File: config.mk
export PLATFORM = asap7
export DESIGN_NAME = mux_bist_sequencer
export DESIGN_NICKNAME = d
export VERILOG_FILES = /design/src/rtl/mux_bist_sequencer.sv
export SDC_FILE = /design/constraint.sdc
export NUM_CORES = 1
export LEC_CHECK = 0
export BUFFER_PORTS_ARGS = -buffer_cell BUFx3_ASAP7_75t_R
export CORE_MARGIN = 1
export CORE_UTILIZATION = 47
export CORNER = TC
export CTS_CLUSTER_SIZE = 24
export DETAILED_ROUTE_END_ITERATION = 10
export PLACE_DENSITY = 0.71
export SETUP_SLACK_MARGIN = 20.0
export SYNTH_ARGS = -nofsm -noshare
export SYNTH_HDL_FRONTEND = slang
export SYNTH_SLANG_ARGS = --single-unit
export TNS_END_PERCENT = 100
File: constraint.sdc
# times in ps, capacitances in fF
create_clock -name clk -period 640 [get_ports clk]
set_clock_uncertainty 20 [all_clocks]
set_input_delay 128 -clock clk [delete_from_list [all_inputs] [get_ports clk]]
set_output_delay 128 -clock clk [all_outputs]
set_load 2 [all_outputs]
File: src/rtl/mux_bist_sequencer.sv
// Built-in self-test sequencer for an external 4:1 multiplexer.
// Sweeps all 64 combinations of the four data inputs and two selects,
// holds each combination for SETTLE cycles, then compares the fed-back
// mux output Y against the value an ideal mux would produce.
//
// Vector index i maps onto the drive pins as {A[3],A[2],A[1],A[0],s0,s1} = i,
// and the ideal mux output is A[{s1,s0}] (s1 is the select MSB).
//
// Control handshake: start and abort are level-sampled single-cycle
// requests. start is honoured only in IDLE or DONE. abort is honoured
// only in RUN. When both are high together, abort wins and the sequencer
// lands in IDLE. No backpressure exists on the outputs; done/pass/err
// results stay stable until the next accepted start.
module mux_bist_sequencer #(
  parameter int unsigned SETTLE = 1
) (
  input  logic       clk,
  input  logic       rst_n,
  input  logic       start,
  input  logic       abort,
  output logic [3:0] A,
  output logic       s0,
  output logic       s1,
  input  logic       Y,
  output logic       busy,
  output logic       done,
  output logic       pass,
  output logic [6:0] err_count,
  output logic       fail_valid,
  output logic [5:0] first_fail,
  output logic [5:0] vec_idx,
  output logic [1:0] dbg_state
);

  typedef enum logic [1:0] {
    IDLE = 2'd0,
    RUN  = 2'd1,
    DONE = 2'd2
  } state_t;

  // The settle counter counts 0..SETTLE-1; the last value is the sample cycle.
  localparam logic [3:0] SETTLE_LAST = 4'(SETTLE - 1);
  localparam logic [5:0] LAST_VEC    = 6'd63;
  localparam logic [6:0] ERR_MAX     = 7'd64;

  state_t     state_q, state_d;
  logic [5:0] idx_q, idx_d;
  logic [3:0] cnt_q, cnt_d;
  logic [6:0] err_q, err_d;
  logic       fv_q, fv_d;
  logic [5:0] ff_q, ff_d;

  logic [3:0] a_cur;
  logic [1:0] sel_cur;
  logic       exp_y;
  logic       sample_now;
  logic       mismatch;

  // Ideal mux model for the vector currently on the pins.
  always_comb begin
    a_cur      = idx_q[5:2];
    sel_cur    = {idx_q[0], idx_q[1]};
    exp_y      = a_cur[sel_cur];
    sample_now = (state_q == RUN) && !abort && (cnt_q == SETTLE_LAST);
    mismatch   = sample_now && (Y != exp_y);
  end

  // State and datapath registers; reset clears everything to IDLE / zero.
  always_ff @(posedge clk or negedge rst_n) begin
    if (!rst_n) begin
      state_q <= IDLE;
      idx_q   <= '0;
      cnt_q   <= '0;
      err_q   <= '0;
      fv_q    <= 1'b0;
      ff_q    <= '0;
    end else begin
      state_q <= state_d;
      idx_q   <= idx_d;
      cnt_q   <= cnt_d;
      err_q   <= err_d;
      fv_q    <= fv_d;
      ff_q    <= ff_d;
    end
  end

  // Next-state logic: sweep sequencing, sampling and error bookkeeping.
  always_comb begin
    state_d = state_q;
    idx_d   = idx_q;
    cnt_d   = cnt_q;
    err_d   = err_q;
    fv_d    = fv_q;
    ff_d    = ff_q;

    case (state_q)
      IDLE: begin
        if (start && !abort) begin
          state_d = RUN;
          idx_d   = '0;
          cnt_d   = '0;
          err_d   = '0;
          fv_d    = 1'b0;
          ff_d    = '0;
        end
      end

      RUN: begin
        if (abort) begin
          // Results so far are kept for inspection; drive pins go back to 0.
          state_d = IDLE;
          idx_d   = '0;
          cnt_d   = '0;
        end else if (cnt_q == SETTLE_LAST) begin
          if (mismatch) begin
            if (err_q != ERR_MAX) begin
              err_d = err_q + 7'd1;
            end
            if (!fv_q) begin
              fv_d = 1'b1;
              ff_d = idx_q;
            end
          end
          cnt_d = '0;
          if (idx_q == LAST_VEC) begin
            // Last vector stays on the pins; no wrap back to vector 0.
            state_d = DONE;
          end else begin
            idx_d = idx_q + 6'd1;
          end
        end else begin
          cnt_d = cnt_q + 4'd1;
        end
      end

      DONE: begin
        if (start && abort) begin
          state_d = IDLE;
          idx_d   = '0;
          cnt_d   = '0;
        end else if (start) begin
          state_d = RUN;
          idx_d   = '0;
          cnt_d   = '0;
          err_d   = '0;
          fv_d    = 1'b0;
          ff_d    = '0;
        end
      end

      default: begin
        state_d = IDLE;
        idx_d   = '0;
        cnt_d   = '0;
      end
    endcase
  end

  // Outputs are direct decodes of registered state, so they are glitch-free.
  always_comb begin
    A          = idx_q[5:2];
    s0         = idx_q[1];
    s1         = idx_q[0];
    vec_idx    = idx_q;
    busy       = (state_q == RUN);
    done       = (state_q == DONE);
    pass       = (state_q == DONE) && (err_q == 7'd0);
    err_count  = err_q;
    fail_valid = fv_q;
    first_fail = ff_q;
    dbg_state  = state_q;
  end

endmodule

# ---- Yosys cells after proc, flatten, opt, wreduce, memory -nomap -nowiden
# Index checks and enable logic that the tools add are counted.
dict set report word_totals {
  in_bits 5
  latchBits 0
  wordCells 87
  regBits 26
  rom_bits 0
  mem_bits_rw 0
  mem_count 0
  out_inout_bits 31
}
dict set report classes {
  eq_ne 17
  div_mod_pow 0
  mul 0
  magnitude_cmp 1
  n_mux 43
  bitwise 0
  add_sub_neg 3
  reduce_logical 17
  n_shift 0
}
# op n
set ops {}
lappend ops {{6-bit 2-to-1 mux} 11}
lappend ops {{7-bit 2-to-1 mux} 7}
lappend ops {{6-bit one-hot mux with 3 select lines} 2}
lappend ops {{7-bit one-hot mux with 3 select lines} 1}
lappend ops {{4-bit 2-to-1 mux} 5}
lappend ops {{8-bit AND reduction} 2}
lappend ops {{2-bit 2-to-1 mux} 6}
lappend ops {{4-bit one-hot mux with 3 select lines} 1}
lappend ops {{2-bit != test (second input constant)} 5}
lappend ops {{3-bit by 2-bit != test with 1-bit output (second input constant)} 3}
lappend ops {{4-bit AND reduction} 2}
lappend ops {{7-bit by 1-bit adder with 7-bit output (second input constant)} 1}
lappend ops {{7-bit zero test} 1}
lappend ops {{1-bit 2-to-1 mux} 7}
lappend ops {{7-bit != test (second input constant)} 1}
lappend ops {{7-bit AND reduction} 1}
lappend ops {{6-bit by 1-bit adder with 6-bit output (second input constant)} 1}
lappend ops {{6-bit equality test (second input constant)} 1}
lappend ops {{1-bit logical AND} 6}
lappend ops {{2-bit by 1-bit != test with 1-bit output (second input constant)} 3}
lappend ops {{2-bit one-hot mux with 3 select lines} 1}
lappend ops {{4-bit by 1-bit adder with 4-bit output (second input constant)} 1}
lappend ops {{4-bit zero test} 1}
lappend ops {{2-bit by 3-bit < comparator with 1-bit output (second input constant)} 1}
lappend ops {{other kinds (10)} 10}

# ---- Longest topological paths before layout
dict set report logic_depth {
  ltp_word 8
  depth_mapped 7
  mapped_depth_nobuf 6
}

# ---- Worst setup path after synthesis
# No wires, ideal clock.
dict set report synth_path {
  path_kind {input -> register}
  from {input port Y}
  to {register err_q[5] (netlist: err_count[5])}
  t_required_ps 599.3
  setup_slack_ps 309.5
  path_stages 6
  t_arrival_ps 289.8
  setup_time_ps 20.7
  n_path_buf 0
  path_cell_list {INVx1 OA211x2 NOR3x2 AOI211x1 AND2x4 AO221x2}
}
dict set report synth_via {
  elab_chain_len 4
}
# element line_no
set synth_rtl {}
lappend synth_rtl {{start, declared} 24} ;# input logic Y,
lappend synth_rtl {{1-bit != test} 65} ;# mismatch = sample_now && (Y != exp_y);
lappend synth_rtl {{1-bit logical AND} 65}
lappend synth_rtl {{2-bit by 1-bit != test with 1-bit output (no line)} -}
lappend synth_rtl {{8-bit AND reduction (no line)} -}
lappend synth_rtl {{end signal, assigned} 81} ;# err_q <= err_d;
lappend synth_rtl {{end, declared} 49} ;# logic [6:0] err_q, err_d;
# Every way passes these cells.
# A chain may end at the register's enable or synchronous reset.

# ---- Worst setup path after layout
dict set report layout_path {
  from {register err_q[5] (netlist: err_count[5])}
  to {output port pass}
}
dict set report layout_via {
  elab_chain_len 2
}
# element line_no
set layout_rtl {}
lappend layout_rtl {{7-bit zero test} 167} ;# pass = (state_q == DONE) && (err_q == 7'd0);
lappend layout_rtl {{1-bit logical AND} 167}
lappend layout_rtl {{end, declared} 27} ;# output logic pass,
# Every way passes these cells.

==> qor.yml <==
status:
  status: "complete, no violations"
yosys:
  async_flop_share_pct: 100
  ys.flop_type: "DFFASRHQNx1"
  avgSynthCellArea_um2: 0.139
  syn_inst: 174
  synth_top_area_share_pct: 40.7
  synth_area_leaders: "DFFASRHQNx1, AND3x1, INVx1, OR3x1, OAI21x1"
  yosysMostFrequentCell: "DFFASRHQNx1"
  synthesis.area_um2: 24.2
  post-synth-top-area-cell: "DFFASRHQNx1"
  synth_seq_cells: 26
  synth_common_cells: "DFFASRHQNx1, INVx1, AND3x1, OR3x1, AO21x1"
  yosysWarningCount: 1
  synthDistinctLibCells: 35
  ys_seq_area_share_pct: 40.7
routing:
  drtPass1Iterations: 3
  postRouteAntennaNets: 0
  dr_total_vias: 1814
  wl_per_cell_um: 1.66
  drt-vias-per-instance: 6.50
  wl_um: 462
  route.detailed.drc: 0
  dr.first_iter.drc_count: 40
timing:
  slew_viol_final: 0
  setup_violations: 0
  min_period_over_period_pct: 62.3
  slew_headroom_pct: 69.6
  min_period_ps: 399
  grt_setup_unrepaired: "no"
  fin_setup_tns_ps: 0
  tightest_slew_ps: 97.3
  hold_slack_ps: 36.7
  fmax_ghz: 2.51
  hold_viol: 0
clocking:
  holdBufCountCts: 0
  cts_max_level: 1
  clock-root-buffer: "BUFx2"
  postCtsSetupRepairBufs: 0
  clkSinkCount: 26
  cts_resized: 0
  clk_latency_ps: 52
  cts_tree: "built"
  cts.path.max_buffers: 2
  clk_pin_slew_ps: 46
  cts_made_buffers: 3
power_and_ir_drop:
  power_leakage_nw: 24.2
  worst_ir_drop_vdd_mv: 0.854
  powerDensity_mw_per_mm2: 3790
layout:
  fin_util_pct: 58.6
  fin_area_um2: 29.3
  multi_input_area_um2: 12.1
  nNetsFinal: 233
  drive_gt1_share_pct: 33.9
  fillers: 283
  antenna_cells: 0
  seq_area_um2: 9.86
  area_delta_synth_final_pct: 21.3
placement:
  place_hpwl_um: 351
  placed_area_um2: 28.9
  io_buffers: 35
  gp_congestion: 0.513
job:
  maxCapViolations: 0
setup_path:
  r2r-end: "err_count[2]$_DFFE_PN0P_"
  worst_setup_path_end_kind: "output pin"
  cp_max_fo: 4
  crit_arrival_ps: 251
  crit_type: "flip-flop to output pin"
  critPathRequiredTime_ps: 492
  r2r_start: "dbg_state[0]$_DFFE_PN0P_"
  reg2reg_depth: 6
  startpoint: "err_count[5]$_DFFE_PN0P_"
  reg2reg_slack_ps: 283
  critPathLaunchType: "flip-flop"
global_routing:
  grt_first_pass_wirelength_um: 775
  gr-total-overflow: 0
  grt.total_usage_pct: 6.94
  grt_max_degree: 27
  grt_pass1_vias: 1686
floorplan:
  io_pins: 36
  num_rows: 26
  die_h_um: 9.17
  initial_core_util_pct: 48.3
  coreArea_um2: 50.0
  die_x_um: 9.17
  die_area_um2: 84.1
hold_path:
  hold_path_class: "flip-flop to flip-flop"
  min_to: "first_fail[2]$_DFFE_PN0P_"
  hold_path_depth: 1
  hp-start: "first_fail[2]$_DFFE_PN0P_"
==> critical path, cell delays in order (launching register included) <==
cell         delay, ps
DFFASRHQNx1         82
AND4x1              35
AND3x1              34
AND3x1              27
BUFx3               19
==> per-layer routing <==
metal	wire (um)	track usage, %	part of all wire (%)
M7	0	0	0
M6	0	0	0
M5	18	2.30	3.9
M4	31	1.58	6.7
M3	237	14.3	51
M2	174	15.4	38
==> cell type report <==
type / instances / area share, %
clock buffers: 4 / 1.34
inverters: 27 / 4.47
multi-input cells: 109 / 41.1
flip-flops and latches: 26 / 33.6
well taps: 52 / 5.17
tie cells: 26 / 3.88
repair buffers: 35 / 10.4
==> where the power goes <==
group	total [W]	leakage [nW]	internal [W]	switching [W]
clock network	0.0000253	0.443	0.0000101	0.0000152
registers	0.0000430	3.75	0.0000353	0.00000770
logic	0.0000428	20.0	0.0000187	0.0000241
==> layout by cell type, fill, tap and decap left out, types with 2 or more instances in the layout <==
cell and n:
AND4x1 4, NAND2x1 7, AO21x1 10, BUFx3 35, TIEHIx1 26, OAI21x1 8, AND2x2 5, AOI21x1 2
AND2x4 2, INVx1 22, AO211x2 3, NOR2x1 8, BUFx2 3, OR2x2 5, OAI22x1 6, OA21x2 5
INVx4 2, AO32x1 3, DFFASRHQNx1 26, AO221x2 2, AND3x1 11, OR3x1 11, OA211x2 6, INVx2 3
AOI22x1 2
==> flip-flops by register name (all words and copies together) (netlist names) <==
| signal | flops |
|---|---|
| cnt_q | 4 |
| dbg_state | 2 |
| err_count | 7 |
| fail_valid | 1 |
| first_fail | 6 |
| vec_idx | 6 |
==> cells by family after synthesis <==
family	synth area share [%]
and+or+nand+nor	23.5
AOI/OAI and AO/OA	25.6
buffers and inverters	9.22
DFF	40.7
xor gates and xnor gates	0.723
other	0.181
==> worst max-delay path by stage <==
stage | slack, ps | cells past startpoint | end
2_1_floorplan | 309 | 6 | err_count[5]$_DFFE_PN0P_
3_3_place_gp | 243 | 7 | err_count[5]$_DFFE_PN0P_
3_5_place_dp | 241 | 7 | err_count[5]$_DFFE_PN0P_
4_1_cts | 241 | 4 | pass
5_1_grt | 233 | 4 | pass
6_report | 241 | 4 | pass
==> metrics by stage <==
stage	cells	setup slack, ps	power, W
3_5_place_dp	275	241	0.0000871
2_1_floorplan	199	309	0.0000763
5_1_grt	279	233	0.000115
4_1_cts	279	241	0.000111
3_3_place_gp	275	243	0.0000868
6_report	279	241	0.000111
Power figures use the tool's default switching activity.
